$ cat src/rtl/dac_spi_streamer_if.sv
// dac_spi_streamer_if: sample-pair valid/ready handshake into the DAC streamer
interface dac_spi_streamer_if;
  logic [11:0] sample_a;
  logic [11:0] sample_b;
  logic        sample_valid;
  logic        sample_ready;
  modport master (output sample_a, sample_b, sample_valid, input sample_ready);
  modport slave (input sample_a, sample_b, sample_valid, output sample_ready);
endinterface

$ cat src/rtl/dac_spi_streamer.sv
// dac_spi_streamer: serialises (A,B) sample pairs into LTC2624 write-and-update SPI frames
module dac_spi_streamer #(
  parameter int       SCK_DIV = 2,
  parameter int       CS_GAP  = 2,
  parameter bit [3:0] CMD     = 4'b0011,
  parameter bit [3:0] ADDR_A  = 4'b0000,
  parameter bit [3:0] ADDR_B  = 4'b0001,
  parameter bit       DUAL    = 1'b1
) (
  input  logic              CLK_50M,
  input  logic              reset_n,
  dac_spi_streamer_if.slave sif,
  output logic              busy,
  output logic              frame_done,
  output logic              SPI_SCK,
  output logic              SPI_MOSI,
  output logic              DAC_CS,
  output logic              DAC_CLR
);
  localparam int DW = $clog2(SCK_DIV + 1);
  localparam int GW = $clog2(CS_GAP + 1);
  localparam logic [DW-1:0] DIV_END   = DW'(SCK_DIV - 1);
  localparam logic [GW-1:0] GAP_A_END = GW'(CS_GAP - 1);
  // The IDLE cycle completes the trailing gap, so back-to-back pairs keep CS high exactly CS_GAP cycles
  localparam logic [GW-1:0] GAP_B_END = GW'(CS_GAP > 1 ? CS_GAP - 2 : 0);
  typedef enum logic [2:0] {IDLE, SHIFT_A, GAP_A, SHIFT_B, GAP_B} state_t;
  state_t        state_q, state_d;
  logic [DW-1:0] div_q, div_d;
  logic [GW-1:0] gap_q, gap_d;
  logic [4:0]    bit_q, bit_d;
  logic [31:0]   sr_q, sr_d;
  logic [11:0]   b_q, b_d;
  logic          sck_q, sck_d, mosi_q, mosi_d, cs_q, cs_d, clr_q;
  logic          ready_q, ready_d, busy_q, busy_d, done_q, done_d;
  logic [31:0]   word;
  logic          load, last;
  function automatic logic [31:0] frame(input logic [3:0] addr, input logic [11:0] data);
    return {8'h00, CMD, addr, data, 4'h0};
  endfunction
  always_comb begin
    state_d = state_q;
    div_d   = div_q;
    gap_d   = gap_q;
    bit_d   = bit_q;
    sr_d    = sr_q;
    b_d     = b_q;
    sck_d   = sck_q;
    mosi_d  = mosi_q;
    cs_d    = cs_q;
    ready_d = ready_q;
    busy_d  = busy_q;
    done_d  = 1'b0;
    load    = 1'b0;
    last    = state_q == SHIFT_B || !DUAL;
    word    = state_q == IDLE ? frame(ADDR_A, sif.sample_a) : frame(ADDR_B, b_q);
    case (state_q)
      IDLE: begin
        ready_d = 1'b1;
        busy_d  = 1'b0;
        if (sif.sample_valid && ready_q) begin
          state_d = SHIFT_A;
          ready_d = 1'b0;
          busy_d  = 1'b1;
          b_d     = sif.sample_b;
          load    = 1'b1;
        end
      end
      SHIFT_A, SHIFT_B: begin
        if (div_q != DIV_END) div_d = div_q + 1'b1;
        else begin
          div_d = '0;
          sck_d = !sck_q;
          if (sck_q && bit_q == 5'd0) begin
            cs_d    = 1'b1;
            mosi_d  = 1'b0;
            gap_d   = '0;
            done_d  = last;
            state_d = !last ? GAP_A : CS_GAP == 1 ? IDLE : GAP_B;
            ready_d = last && CS_GAP == 1;
            busy_d  = !(last && CS_GAP == 1);
          end else if (sck_q) begin
            bit_d  = bit_q - 1'b1;
            mosi_d = sr_q[31];
            sr_d   = {sr_q[30:0], 1'b0};
          end
        end
      end
      GAP_A: begin
        if (gap_q == GAP_A_END) begin
          state_d = SHIFT_B;
          load    = 1'b1;
        end else gap_d = gap_q + 1'b1;
      end
      GAP_B: begin
        if (gap_q == GAP_B_END) begin
          state_d = IDLE;
          ready_d = 1'b1;
          busy_d  = 1'b0;
        end else gap_d = gap_q + 1'b1;
      end
      default: state_d = IDLE;
    endcase
    if (load) begin
      cs_d   = 1'b0;
      sck_d  = 1'b0;
      div_d  = '0;
      bit_d  = 5'd31;
      mosi_d = word[31];
      sr_d   = {word[30:0], 1'b0};
    end
  end
  always_ff @(posedge CLK_50M or negedge reset_n) begin
    if (!reset_n) begin
      state_q <= IDLE;
      div_q   <= '0;
      gap_q   <= '0;
      bit_q   <= '0;
      sr_q    <= '0;
      b_q     <= '0;
      sck_q   <= 1'b0;
      mosi_q  <= 1'b0;
      cs_q    <= 1'b1;
      clr_q   <= 1'b0;
      ready_q <= 1'b0;
      busy_q  <= 1'b0;
      done_q  <= 1'b0;
    end else begin
      state_q <= state_d;
      div_q   <= div_d;
      gap_q   <= gap_d;
      bit_q   <= bit_d;
      sr_q    <= sr_d;
      b_q     <= b_d;
      sck_q   <= sck_d;
      mosi_q  <= mosi_d;
      cs_q    <= cs_d;
      clr_q   <= 1'b1;
      ready_q <= ready_d;
      busy_q  <= busy_d;
      done_q  <= done_d;
    end
  end
  assign sif.sample_ready = ready_q;
  assign busy       = busy_q;
  assign frame_done = done_q;
  assign SPI_SCK    = sck_q;
  assign SPI_MOSI   = mosi_q;
  assign DAC_CS     = cs_q;
  assign DAC_CLR    = clr_q;
endmodule

$ cat src/flat_wrapper.sv
// flat-port wrapper written by rule: the top's interface ports become plain ports
module dac_spi_streamer_flat 
#(
  parameter int       SCK_DIV = 2,
  parameter int       CS_GAP  = 2,
  parameter bit [3:0] CMD     = 4'b0011,
  parameter bit [3:0] ADDR_A  = 4'b0000,
  parameter bit [3:0] ADDR_B  = 4'b0001,
  parameter bit       DUAL    = 1'b1
)
  (CLK_50M, reset_n, busy, frame_done, SPI_SCK, SPI_MOSI, DAC_CS, DAC_CLR, sif_sample_a, sif_sample_b, sif_sample_valid, sif_sample_ready);
  dac_spi_streamer_if sif_i ();
  input  logic CLK_50M;
  input  logic reset_n;
  output logic busy;
  output logic frame_done;
  output logic SPI_SCK;
  output logic SPI_MOSI;
  output logic DAC_CS;
  output logic DAC_CLR;
  input wire logic [$bits(sif_i.sample_a)-1:0] sif_sample_a;
  input wire logic [$bits(sif_i.sample_b)-1:0] sif_sample_b;
  input wire logic [$bits(sif_i.sample_valid)-1:0] sif_sample_valid;
  output wire logic [$bits(sif_i.sample_ready)-1:0] sif_sample_ready;
  assign sif_i.sample_a = sif_sample_a;
  assign sif_i.sample_b = sif_sample_b;
  assign sif_i.sample_valid = sif_sample_valid;
  assign sif_sample_ready = sif_i.sample_ready;
  dac_spi_streamer #(.SCK_DIV(SCK_DIV), .CS_GAP(CS_GAP), .CMD(CMD), .ADDR_A(ADDR_A), .ADDR_B(ADDR_B), .DUAL(DUAL)) u_core (.CLK_50M(CLK_50M), .reset_n(reset_n), .sif(sif_i), .busy(busy), .frame_done(frame_done), .SPI_SCK(SPI_SCK), .SPI_MOSI(SPI_MOSI), .DAC_CS(DAC_CS), .DAC_CLR(DAC_CLR));
endmodule
$ cat config.mk
export PLATFORM = ihp-sg13g2
export DESIGN_NAME = dac_spi_streamer_flat
export DESIGN_NICKNAME = d
export VERILOG_FILES = /design/src/rtl/dac_spi_streamer_if.sv /design/src/rtl/dac_spi_streamer.sv /design/src/flat_wrapper.sv
export SDC_FILE = /design/constraint.sdc
export NUM_CORES = 1
export LEC_CHECK = 0
export ABC_AREA = 1
export BUFFER_PORTS_ARGS = -buffer_cell sg13g2_buf_2
export CORE_AREA = 18 18 86 156
export CTS_CLUSTER_DIAMETER = 80
export DETAILED_ROUTE_END_ITERATION = 10
export DIE_AREA = 0 0 104 174
export PLACE_DENSITY = 0.78
export SLEW_MARGIN = 30
export SYNTH_ARGS = -nofsm -noshare
export SYNTH_HDL_FRONTEND = slang
export SYNTH_SLANG_ARGS = --single-unit
export TNS_END_PERCENT = 1
$ cat constraint.sdc
create_clock -name CLK_50M -period 1.2 [get_ports CLK_50M]
set_input_delay 0.24 -clock CLK_50M [delete_from_list [all_inputs] [get_ports CLK_50M]]
set_output_delay 0.24 -clock CLK_50M [all_outputs]
set_load 0.02 [all_outputs]
======== Yosys cells after proc, flatten, opt, wreduce, memory -nomap -nowiden ========
Cells that the tools add are included.
storage, ports and cells
  flip-flop bits (word level) ............. 63
  bits of input ports ..................... 27
  output and inout port bits .............. 7
operators by class
  add/sub/neg operators ................... 3
  equality and inequality tests ........... 15
  multiplexer cells ....................... 51
  reductions and logical operators ........ 21
operators with widths
  operator                                           count
  two-way mux 32 bit                                 5
  two-way mux 5 bit                                  5
  two-way mux 1 bit                                  22
  two-way mux 3 bit                                  6
  two-way mux 17 bit                                 1
  two-way mux 2 bit                                  7
  != test 2 x 1 -> 1 bit (second input constant)     6
  case mux 3 bit (4 select lines)                    1
  AND reduction 5 bit                                2
  nonzero test 3 bit                                 3
  != test 2 bit (second input constant)              4
  AND reduction 4 bit                                2
  == test 3 x 2 -> 1 bit (second input constant)     2
  case mux 1 bit (3 select lines)                    2
  case mux 2 bit (3 select lines)                    1
  AND reduction 3 bit                                2
  nonzero test 2 bit                                 3
  logical NOT 5 bit                                  1
  subtractor 5 x 1 -> 5 bit (second input constant)  1
  adder 2 x 1 -> 2 bit (second input constant)       2
  AND reduction 2 bit                                2
  == test 3 x 1 -> 1 bit (second input constant)     1
  == test 3 bit (second input constant)              1
  logical NOT 3 bit                                  1
  other kinds (6)                                    7

======== Longest topological paths before layout ========
Gate-level depths: netlist (run 1).
  word-level depth ........................ 6
  gate-level depth with buffers ........... 10
  depth with buffers taken out ............ 9

======== Least setup slack after synthesis (run 1) ========
No wires, ideal clock.
  path type ............................... flip-flop to flip-flop
  from .................................... register u_core.state_q[0]
  to ...................................... register u_core.bit_q[3]
  library setup time ...................... 122 ps
  arrival time ............................ 982 ps
  path slack .............................. 96 ps
  stages on the path, launching flop included .. 9
  period minus slack after synthesis ...... 1104 ps
  path through ............................ dfrbpq_1 -> inv_2 -> nor2_2 -> nand3_1 -> nor2_2 -> nand2_2 -> buf_4 -> o21ai_1 -> nand2_1
on the way
  cells in the longest elaborated chain, start to end .. 4
ends and longest elaborated chain
  item                                                                    line                     RTL
  start: declaration                                                      dac_spi_streamer.sv:27   state_t state_q, state_d;
  start signal: assignment                                                dac_spi_streamer.sv:128  state_q <= state_d;
  == test 3 x 2 -> 1 bit (tied with other cells)                          dac_spi_streamer.sv:56   case (state_q)
  case mux 1 bit (2 select lines) or OR reduction 2 bit (tied branches)   dac_spi_streamer.sv:56
  != test 2 x 1 -> 1 bit (no line) or nonzero test 2 bit (tied branches)  --
  AND reduction 4 bit (no line)                                           --
  end signal: assignment                                                  dac_spi_streamer.sv:131  bit_q <= bit_d;
  end: declaration                                                        dac_spi_streamer.sv:30   logic [4:0] bit_q, bit_d;
Parallel ways exist; a longest one is shown, timed or not.
A chain may end at the register's enable or synchronous reset.

======== Worst setup path in the final report (run 1) ========
  from .................................... register u_core.state_q[0]
  to ...................................... register u_core.sr_q[15]
on the way
  cells in the longest elaborated chain, start to end .. 4
ends and longest elaborated chain
  item                                                                    line                     RTL
  == test 3 x 2 -> 1 bit (tied with other cells)                          dac_spi_streamer.sv:56
  case mux 1 bit (2 select lines) or OR reduction 2 bit (tied branches)   dac_spi_streamer.sv:56
  != test 2 x 1 -> 1 bit (no line) or nonzero test 2 bit (tied branches)  --
  AND reduction 4 bit (no line)                                           --
  end signal: assignment                                                  dac_spi_streamer.sv:132  sr_q <= sr_d;
  end: declaration                                                        dac_spi_streamer.sv:31   logic [31:0] sr_q, sr_d;
Parallel ways exist; a longest one is shown, timed or not.

==> reports/qor.yml, run 1 <==
timing:
  fmax_mhz: 867.8
  setup_tns_ns: 0
  holdWs_ns: 0.07582
  hold_viol_final: 0
  fin_skew_ns: 0.003033
  setup_viol_count_final: 0
  period_needed_ns: 1.152
  grt_setup_unrepaired: "yes"
  slew_headroom_pct: 89.82
  drv_slew: 0
  tightest_slew_ns: 0.2553
  drv_fanout: 1
  finalCritPeriodShare_pct: 96.03
cells_and_area:
  fin_nets: 452
  fin_area_um2: 6252
  drive_gt1_share_pct: 19.81
  diodes: 0
  area_growth_pct: 21.34
synthesis:
  synth_cell_types: 24
  synth_area_um2: 5153
  syn_nets: 360
  ys_ff_latch: 58
  synth_area_per_cell_um2: 15.47
  synth_cells: 333
  ys_seq_area_share_pct: 55.14
  yosys_warnings: 1
placed_design:
  postPlaceCellArea_um2: 5741
  place_congestion: 0.4992
  port_buffers: 33
  dp_hpwl_um: 7125
floorplan:
  start_util_pct: 55.95
  die_x_um: 104
  taps: 0
  ios: 34
  num_rows: 36
  die-height_um: 174
  die-area_um2: 18100
  core_region_area_um2: 9210
clock_tree:
  cts-root-buf: "buf_4"
  cts_tree: "built"
  cts_htree_levels: 4
  cts.clk_slew.worst_paths_ns: 0.03
  clkSinkCount: 58
  cts-hold-fix-buffers: 0
  worstSkewPairLatency_ns: 0.33
  clockBufferDepth: 2
  numCtsBuffers: 17
power_and_ir_drop:
  p_leak_nw: 224.6
  irDropWorstVdd_v: 0.02100
  p_per_area_nw_per_um2: 1204
status:
  status: "finished, violations left"
  violations: "max-fanout violations"
detailed_routing:
  wirelength_um: 9149
  drc: 0
  ant_nets: 0
  avgViaCountPerCell: 5.828
  first_pass_iters: 4
  wl_per_cell_um: 21.33
  drt_iter0_markers: 172
  num_vias: 2500
critical_path:
  r2r_slack_ns: 0.05
  critical_path_required_ns: 1.41
  cp-start-kind: "flop"
  crit_path_max_fanout: 6
  critPathArrivalTime_ns: 1.36
  path_class: "flop to flop"
  end_kind: "flop"
grt:
  grt_first_pass_wirelength_um: 15220
  grt_max_degree: 17
  globalRouteTotalUtil_pct: 7.754
  antenna_found_initial: 0
  grt_overflow: 0
  grt_pass1_vias: 2436
flow_run:
  maxCapViolCount: 0
worst_hold_path:
  min_path_type: "primary input to flop"
==> cells in the final DEF (no fill, tap or decap) <==
cell | Yosys | layout
inv_4 | 1 | 1
inv_1 | 25 | 31
nor3_1 | 5 | 4
buf_2 | 2 | 47
nor2b_1 | 1 | 1
a21oi_1 | 19 | 19
nand2_1 | 99 | 99
or2_1 | 1 | 1
nor2_2 | 4 | 6
buf_1 | 7 | 31
buf_8 | 1 | 19
buf_4 | 2 | 5
nand3b_1 | 2 | 2
dfrbpq_1 | 58 | 57
xor2_1 | 1 | 1
mux2_1 | 10 | 10
o21ai_1 | 28 | 28
nand2b_1 | 7 | 7
nor2_1 | 25 | 23
nand2_2 | 4 | 4
dfrbpq_2 | 0 | 1
tiehi | 1 | 1
nand4_1 | 2 | 2
inv_2 | 1 | 1
nor3_2 | 0 | 1
nand3_1 | 27 | 27
==> cell usage after synthesis, drive strengths merged <==
cell type / number / area, um^2
a21oi: 19 / 172.4
buf: 12 / 121.6
dfrbpq: 58 / 2841
inv: 27 / 154.2
mux2: 10 / 181.4
nand2: 103 / 762.0
nand2b: 7 / 63.50
nand3: 27 / 244.9
nand3b: 2 / 25.40
nand4: 2 / 21.77
nor2: 29 / 225.0
nor2b: 1 / 9.072
nor3: 5 / 45.36
o21ai: 28 / 254.0
or2: 1 / 9.072
tiehi: 1 / 7.258
xor2: 1 / 14.52
==> per-layer routing <==
metal / routed length, um / global-route usage [%] / vias up
Metal2: 5126 / 22.22 / 1093
Metal1: - / - / 1308
Metal3: 3362 / 10.01 / 93
Metal4: 628 / 0.3166 / 6
Metal5: 32 / 0 / -
==> worst max-delay path, cell delays in order (launching register included) <==
cell and delay (ns):
dfrbpq_1 0.22, nor2_2 0.10, nand2_2 0.09, buf_4 0.09, buf_1 0.12, buf_1 0.12
o21ai_1 0.09, nand2_1 0.08, nand2_1 0.04, nand2_1 0.04, nand2_1 0.03
==> registers in the layout, indices dropped and copies added (netlist names) <==
register and flops:
u_core.DAC_CLR 1, u_core.DAC_CS 1, u_core.SPI_MOSI 1, u_core.SPI_SCK 1
u_core.b_q 12, u_core.bit_q 5, u_core.busy 1, u_core.div_q 2
u_core.frame_done 1, u_core.gap_q 2, u_core.sif.sample_ready 1, u_core.sr_q 27
u_core.state_q 3
==> worst paths after layout <==
| kind | start | end | depth (start not counted) |
|---|---|---|---|
| worst max-delay path | u_core.state_q[0]$_DFFE_PN0P_ | u_core.sr_q[15]$_DFFE_PN0P_ | 10 |
| worst min-delay path | sif_sample_b[8] | u_core.b_q[8]$_DFFE_PN0P_ | 3 |
| worst max register to register | u_core.state_q[0]$_DFFE_PN0P_ | u_core.sr_q[15]$_DFFE_PN0P_ | 10 |
| worst min register to register | u_core.busy$_DFFE_PN0P_ | u_core.busy$_DFFE_PN0P_ | 2 |
| max in group asynchronous | reset_n | u_core.busy$_DFFE_PN0P_ | 3 |
| min in group asynchronous | reset_n | u_core.sr_q[26]$_DFFE_PN0P_ | 2 |
==> power by group <==
group	internal [W]	total [W]	switching [W]
Combinational	0.000921	0.00211	0.00119
Clock	0.00102	0.00156	0.000547
Sequential	0.00359	0.00385	0.000258
==> logic make-up (layout without fill, tap and decap cells) <==
group	Yosys count	count (layout)	synth area share, %
AND/OR/NAND/NOR	177	177	27.29
flip-flops	58	58	55.14
AO/OA/AOI/OAI	47	47	8.275
buffers and inverters	39	135	5.352
multiplexers	10	10	3.521
other	1	1	0.1408
XOR/XNOR	1	1	0.2817
==> metrics by stage <==
stage	std cells	setup WS, ns	power (W)	util (%)
final	429	0.04765	0.007527	67.89
after global routing	429	-0.04585	0.007993	67.89
after CTS	423	0.01902	0.007479	66.94
after detailed placement	400	0.04446	0.005877	62.33
after global placement	400	0.08249	0.005767	62.33
after floorplan	333	0.09614	0.005192	-
==> final cells by class <==
| class | count | area [um^2] |
|---|---|---|
| fill | 446 | 2957 |
| sequential | 58 | 2843 |
| multi-input combinational | 235 | 2043 |
| timing repair buffer | 85 | 780.2 |
| clock buffer | 17 | 391.9 |
| inverter | 27 | 154.2 |
| clock inverter | 6 | 32.66 |
| tie | 1 | 7.258 |
==> repair_timing <==
item	CTS	global route
setup buffers	0	6
setup endpoints to repair	0	38
gates resized for setup	0	9
(Power assumes the default switching activity.)
==> run 2: changes to the inputs <==
--- a/config.mk
+++ b/config.mk
@@ -5,12 +5,12 @@
 export SDC_FILE = /design/constraint.sdc
 export NUM_CORES = 1
 export LEC_CHECK = 0
-export ABC_AREA = 1
+export ABC_AREA = 0
 export BUFFER_PORTS_ARGS = -buffer_cell sg13g2_buf_2
-export CORE_AREA = 18 18 86 156
+export CORE_AREA = 18 18 86 155
 export CTS_CLUSTER_DIAMETER = 80
 export DETAILED_ROUTE_END_ITERATION = 10
-export DIE_AREA = 0 0 104 174
+export DIE_AREA = 0 0 104 173
 export PLACE_DENSITY = 0.78
 export SLEW_MARGIN = 30
 export SYNTH_ARGS = -nofsm -noshare
==> run 2 against run 1 <==
The run still ends with max-fanout violations unresolved. Largest power group unchanged. Critical endpoint is now u_core.sif.sample_ready$_DFFE_PN0P_. Clock skew rose by 0.0094 ns. Synthesized cell count decreased by 22%. Critical path depth down 5.
==> reports/qor.yml, run 2 <==
synthesis:
  synth_mux_area_share_pct: 5.337
  ys_ff_latch: 58
  synth_top_area_share_pct: 55.72
  synth_compound_area_share_pct: 9.347
  synthXorXnorAreaFrac_pct: 1.139
  yosys_warnings: 1
  synth_ff_type: "dfrbpq_1"
  synth_area_um2: 5100
  synth.area.top_cells: "dfrbpq_1 (56%), mux2_1 (5.3%), nand2_1 (5.0%)"
  ys_seq_area_share_pct: 55.72
  syn_nets: 288
  synth_area_per_cell_um2: 19.54
  synthTopCellsByCount: "dfrbpq_1 (58), nand2_1 (35), nand3_1 (27), mux2_1 (15), a22oi_1 (14)"
  synth_comb_area_leader: "simple AND/OR/NAND/NOR gates"
  synth_cells: 261
  synth_cell_types: 31
  synthSimpleGateAreaFrac_pct: 21.42
  post-synth-top-count-cell: "dfrbpq_1"
  synth_largest_area_cell: "dfrbpq_1"
clock_tree:
  clkSinkCount: 58
  numCtsBuffers: 17
  cts-root-buf: "buf_4"
  cts.clk_slew.worst_paths_ns: 0.03
  cts-hold-fix-buffers: 0
  cts_htree_levels: 4
  clockBufferDepth: 2
  worstSkewPairLatency_ns: 0.33
  cts_post_setup_buffers_inserted: 0
  cts_tree: "built"
power_and_ir_drop:
  switchingPower_w: 0.0005719
  power_w: 0.004136
  p_leak_nw: 250.8
  p_int_w: 0.003564
  p_clk_share_pct: 37.6
  p_per_area_nw_per_um2: 705.1
  irDropWorstVdd_v: 0.005009
  p_seq_share_pct: 60.9
  p_sw_share_pct: 13.83
  comb_power_share_pct: 1.5
timing:
  fmax_mhz: 893.5
  tightest_slew_ns: 0.2271
  period_needed_ns: 1.119
  holdWs_ns: 0.09699
  hold_viol_final: 0
  finalCritPeriodShare_pct: 93.26
  grt_setup_unrepaired: "yes"
  drv_fanout: 1
  drv_slew: 0
  fin_skew_ns: 0.01245
  setup_viol_count_final: 0
  slew_headroom_pct: 90.94
cells_and_area:
  top_regs: "u_core.sr_q (27), u_core.b_q (12), u_core.bit_q (5)"
  fin_area_um2: 5866
  final_cell_mix: "dfrbpq_1 (58), buf_2 (48), nand2_1 (35), nand3_1 (27), buf_1 (22)"
  diodes: 0
  largest_register: "u_core.sr_q"
  drive_gt1_share_pct: 30.21
  fin_nets: 364
  largest_reg_flops: 27
  area_growth_pct: 15.01
  final_common_cell: "dfrbpq_1"
  fin_util_pct: 63.69
status:
  violations: "max-fanout violations"
  status: "finished, violations left"
detailed_routing:
  first_pass_iters: 4
  drt_iter0_markers: 121
  ant_nets: 0
  drc: 0
  num_vias: 2055
  wl_per_cell_um: 23.34
  avgViaCountPerCell: 6.026
  wirelength_um: 7960
grt:
  use_metal4_pct: 0
  metal3_usage_pct: 9.806
  grt-busiest-layer: "Metal2"
  grt_overflow: 0
  antenna_found_initial: 0
  grt_max_degree: 17
  globalRouteTotalUtil_pct: 6.735
  grt_first_pass_wirelength_um: 13300
  grtUsagemetal2_pct: 18.07
  grt_pass1_vias: 2185
critical_path:
  critical_path_required_ns: 1.42
  cp-start-kind: "flop"
  end_kind: "flop"
  r2r_slack_ns: 0.08
  critPathArrivalTime_ns: 1.33
  timing.rr.start: "u_core.bit_q[0]$_DFFE_PN0P_"
  path_class: "flop to flop"
  r2r_end: "u_core.sif.sample_ready$_DFFE_PN0P_"
  crit_path_max_fanout: 6
  reg2regPathDepth: 5
placed_design:
  place_congestion: 0.5092
  postPlaceCellArea_um2: 5403
  port_buffers: 33
  dp_hpwl_um: 6166
floorplan:
  num_rows: 36
  taps: 0
  ios: 34
  die-area_um2: 17990
  die-height_um: 173
  die_x_um: 104
  core_region_area_um2: 9210
  start_util_pct: 55.38
worst_hold_path:
  hold_depth: 2
  min_path_type: "primary input to flop"
  hold_start: "sif_sample_b[11]"
  min_to: "u_core.b_q[11]$_DFFE_PN0P_"
flow_run:
  maxCapViolCount: 0
## run 2: cell count changes after synthesis, sizes merged, moves of 3 or more
cell    previous run  this run
a22oi              0        14
buf               12        16
inv               27         5
mux2              10        15
nand2            103        47
nand2b             7        10
nor2              29        12
nor2b              1         6
o21ai             28        10
xnor2              0         4
## run 2: worst max-delay path: stages, from the launching register on
cell and delay [ns]:
dfrbpq_1 0.21, or3_1 0.19, nor3_2 0.11, buf_1 0.18, a22oi_1 0.16, mux2_1 0.16
## run 2: timing repair
item | 4_1_cts | 5_1_grt
gates resized for setup | 0 | 10
hold endpoints to repair | 0 | 0
endpoints found under the setup margin | 0 | 29
## run 2: final cells by class
class / instances / area (um^2)
Inverter: 5 / 27.22
Sequential cell: 58 / 2841
Clock buffer: 17 / 391.9
Multi-Input combinational cell: 181 / 1918
Clock inverter: 6 / 32.66
Fill cell: 452 / 3344
Timing Repair Buffer: 73 / 647.7
Tie cell: 1 / 7.258
## run 2: logic make-up (layout without fill, tap and decap cells)
family,after synthesis,after routing
mux,15,15
compound gates,42,42
flops,58,58
buf+inv,21,101
other cells,1,1
xor+xnor,4,4
simple gates,120,120
## run 2: how the worst max path moves through the flow
stage / slack, ns / start / to / cells after the start
2_1_floorplan: 0.11 / u_core.SPI_SCK$_DFFE_PN0P_ / u_core.sr_q[24]$_DFFE_PN0P_ / 6
3_3_place_gp: 0.09 / u_core.bit_q[0]$_DFFE_PN0P_ / u_core.sr_q[7]$_DFFE_PN0P_ / 6
3_5_place_dp: 0.05 / u_core.bit_q[0]$_DFFE_PN0P_ / u_core.sr_q[7]$_DFFE_PN0P_ / 6
4_1_cts: 0.04 / u_core.bit_q[0]$_DFFE_PN0P_ / u_core.sr_q[7]$_DFFE_PN0P_ / 6
5_1_grt: -0.04 / u_core.div_q[0]$_DFFE_PN0P_ / u_core.sr_q[18]$_DFFE_PN0P_ / 6
6_report: 0.08 / u_core.bit_q[0]$_DFFE_PN0P_ / u_core.sif.sample_ready$_DFFE_PN0P_ / 5
## run 2: metrics by stage
step | setup TNS, ns | setup WS (ns) | instances
after floorplan | 0 | 0.1069 | 261
after global placement | 0 | 0.09208 | 318
after detailed placement | 0 | 0.05077 | 318
after CTS | 0 | 0.04354 | 341
after global routing | -0.2868 | -0.03664 | 341
final | 0 | 0.08082 | 341
## run 2: layer usage
metal / wire, um / vias to the layer above
Metal4: 141 / 0
Metal5: 0 / -
Metal2: 4590 / 924
Metal1: - / 1098
Metal3: 3228 / 33
## run 2: power groups by stage
stage	clock [W]	combinational (W)	sequential, W
floorplan	0	0.000000121	0.00254
global placement	0	0.0000612	0.00254
detailed placement	0	0.0000631	0.00254
CTS	0.00158	0.0000631	0.00252
global route	0.00168	0.0000684	0.00252
finish	0.00156	0.0000626	0.00252
==> run 3: changes to the inputs <==
--- a/config.mk
+++ b/config.mk
@@ -7,11 +7,11 @@
 export LEC_CHECK = 0
 export ABC_AREA = 0
 export BUFFER_PORTS_ARGS = -buffer_cell sg13g2_buf_2
-export CORE_AREA = 18 18 86 155
+export CORE_AREA = 18 18 99 182
 export CTS_CLUSTER_DIAMETER = 80
 export DETAILED_ROUTE_END_ITERATION = 10
-export DIE_AREA = 0 0 104 173
-export PLACE_DENSITY = 0.78
+export DIE_AREA = 0 0 117 200
+export PLACE_DENSITY = 0.57
 export SLEW_MARGIN = 30
 export SYNTH_ARGS = -nofsm -noshare
 export SYNTH_HDL_FRONTEND = slang
==> run 3 against run 2 <==
The run still ends with max-fanout violations unresolved. Setup slack worse by 0.031 ns. Critical path depth is 1 higher. Routed wire length is 7.3% higher. Register-to-register slack worse by 0.03 ns. Fmax is 2.7% lower. Non-clock buffer count is 5 higher. Utilization is 16 points lower. Worst hold slack better by 0.045 ns. Sequential power hardly changed.
==> reports/qor.yml, run 3 (synthesized netlist as in run 2, its figures left out) <==
flow_run:
  maxCapViolCount: 0
power_and_ir_drop:
  switchingPower_w: 0.0007628
  p_clk_share_pct: 51.4
  p_leak_nw: 474.6
  irDropWorstVdd_v: 0.006123
  p_sw_share_pct: 14.35
  p_seq_share_pct: 47.4
  p_int_w: 0.004554
  p_per_area_nw_per_um2: 846.7
  comb_power_share_pct: 1.2
critical_path:
  cp_slowest_cell: "nor4_1"
  timing.rr.start: "u_core.div_q[0]$_DFFE_PN0P_"
  r2r_slack_ns: 0.05
  r2r_end: "u_core.bit_q[2]$_DFFE_PN0P_"
  cp-start-kind: "flop"
  crit_path_max_fanout: 3
  reg2regPathDepth: 6
  critical_path_required_ns: 1.36
  slowest_delay_ns: 0.25
  path_class: "flop to flop"
  path_cells: "nand3b_1 -> or2_1 -> buf_1 -> nor4_1 -> nor3_1 -> a21oi_1"
  critPathArrivalTime_ns: 1.31
  end_kind: "flop"
  crit_family: "simple AND/OR/NAND/NOR gates"
  path_buf_inv: 1
floorplan:
  die-height_um: 200
  num_rows: 43
  ios: 34
  core_region_area_um2: 13110
  start_util_pct: 38.91
  die-area_um2: 23400
  taps: 0
  die_x_um: 117
timing:
  drv_fanout: 1
  worst_slack_ns: 0.04987
  drv_slew: 0
  holdWs_ns: 0.1416
  setup_viol_count_final: 0
  hold_viol_final: 0
  fmax_mhz: 869.5
  slew_headroom_pct: 88.17
  tightest_slew_ns: 0.2967
  period_needed_ns: 1.150
  fin_skew_ns: 0.005366
  grt_setup_unrepaired: "yes"
  finalCritPeriodShare_pct: 95.84
worst_hold_path:
  hold_depth: 2
  min_to: "u_core.b_q[3]$_DFFE_PN0P_"
  hold_start: "sif_sample_b[3]"
  min_path_type: "primary input to flop"
detailed_routing:
  wl_per_cell_um: 24.69
  drt_iter0_markers: 112
  first_pass_iters: 4
  ant_nets: 0
  wirelength_um: 8542
  avgViaCountPerCell: 6.075
  num_vias: 2102
  drc: 0
cells_and_area:
  final_common_cell: "dfrbpq_1"
  final_cells: 346
  top_regs: "u_core.sr_q (27), u_core.b_q (12), u_core.bit_q (5)"
  fin_area_um2: 6280
  drive_gt1_share_pct: 30.64
  fin_util_pct: 47.91
  largest_reg_flops: 27
  largest_register: "u_core.sr_q"
  area_growth_pct: 23.12
  diodes: 0
  fillers: 765
  final_cell_mix: "dfrbpq_1 (55), buf_2 (49), nand2_1 (35), nand3_1 (27), buf_1 (25)"
  fin_nets: 369
status:
  violations: "max-fanout violations"
  status: "finished, violations left"
grt:
  grt_overflow: 0
  globalRouteTotalUtil_pct: 5.479
  grt_max_degree: 17
  grt_first_pass_wirelength_um: 13840
  grt_pass1_vias: 2267
  antenna_found_initial: 0
placed_design:
  pre_cts_slack_ns: -0.02589
  port_buffers: 33
  dp_hpwl_um: 6351
  dp_cells: 319
  postPlaceCellArea_um2: 5450
  place_congestion: 0.4887
clock_tree:
  cts_tree: "built"
  worstSkewPairLatency_ns: 0.29
  cts-root-buf: "buf_8"
  numCtsBuffers: 17
  clockBufferDepth: 2
  cts-hold-fix-buffers: 0
  clkSinkCount: 58
  cts.clk_slew.worst_paths_ns: 0.03
  cts_htree_levels: 4
## run 3: cell count changes in the layout (fill, tap and decap cells not counted), sizes merged
cell | previous run | this run
buf | 90 | 95
## run 3: how the worst max path moves through the flow
stage	slack (ns)	start	end	cells past startpoint
final	0.05	u_core.div_q[0]$_DFFE_PN0P_	u_core.bit_q[2]$_DFFE_PN0P_	6
after global routing	-0.04	u_core.div_q[0]$_DFFE_PN0P_	u_core.bit_q[2]$_DFFE_PN0P_	6
after CTS	-0.01	u_core.bit_q[0]$_DFFE_PN0P_	u_core.sr_q[5]$_DFFE_PN0P_	6
after detailed placement	-0.03	u_core.bit_q[0]$_DFFE_PN0P_	u_core.sr_q[5]$_DFFE_PN0P_	6
after global placement	0.05	u_core.bit_q[0]$_DFFE_PN0P_	u_core.sr_q[11]$_DFFE_PN0P_	6
after floorplan	0.11	u_core.SPI_SCK$_DFFE_PN0P_	u_core.sr_q[24]$_DFFE_PN0P_	6
## run 3: through the flow
stage | power (W) | setup TNS, ns
floorplan | 0.002544 | 0
global placement | 0.002603 | 0
detailed placement | 0.002605 | -0.1661
CTS | 0.005363 | -0.03223
global route | 0.005445 | -0.2351
finish | 0.005317 | 0
## run 3: repair_timing
item,in CTS,in global routing
pin swaps,0,6
gates resized for setup,0,7
setup buffers,2,2
setup endpoints to repair,14,30
## run 3: area by class of cell
cell class / instances / area [um^2] / share of cell area (%)
clock buffers: 17 / 749.3 / 11.93
flip-flops and latches: 58 / 2847 / 45.33
inverters: 5 / 27.22 / 0.4334
repair buffers: 78 / 711.2 / 11.33
multi-input cells: 181 / 1905 / 30.34
tie cells: 1 / 7.258 / 0.1156
clock inverters: 6 / 32.66 / 0.5201
## run 3: power by group through the flow
stage / Sequential, W / Combinational, W / Clock (W)
after floorplan: 0.00254 / 0.000000121 / 0
after detailed placement: 0.00254 / 0.0000636 / 0
final: 0.00252 / 0.0000624 / 0.00273
after global routing: 0.00252 / 0.0000682 / 0.00286
after CTS: 0.00252 / 0.0000635 / 0.00278
after global placement: 0.00254 / 0.0000619 / 0
## run 3: routing by layer
layer   global-route usage (%)  up-vias  wire length, um
Metal5                       0        -                0
Metal4                       0        0               63
Metal3                   8.433       16             3782
Metal2                   14.28      969             4696
Metal1                       -     1117                -
## run 3: worst reg2reg max path, stage by stage, from the launching register on
cell	delay, ns
dfrbpq_1	0.20
nand3b_1	0.16
or2_1	0.16
buf_1	0.09
nor4_1	0.25
nor3_1	0.09
a21oi_1	0.07
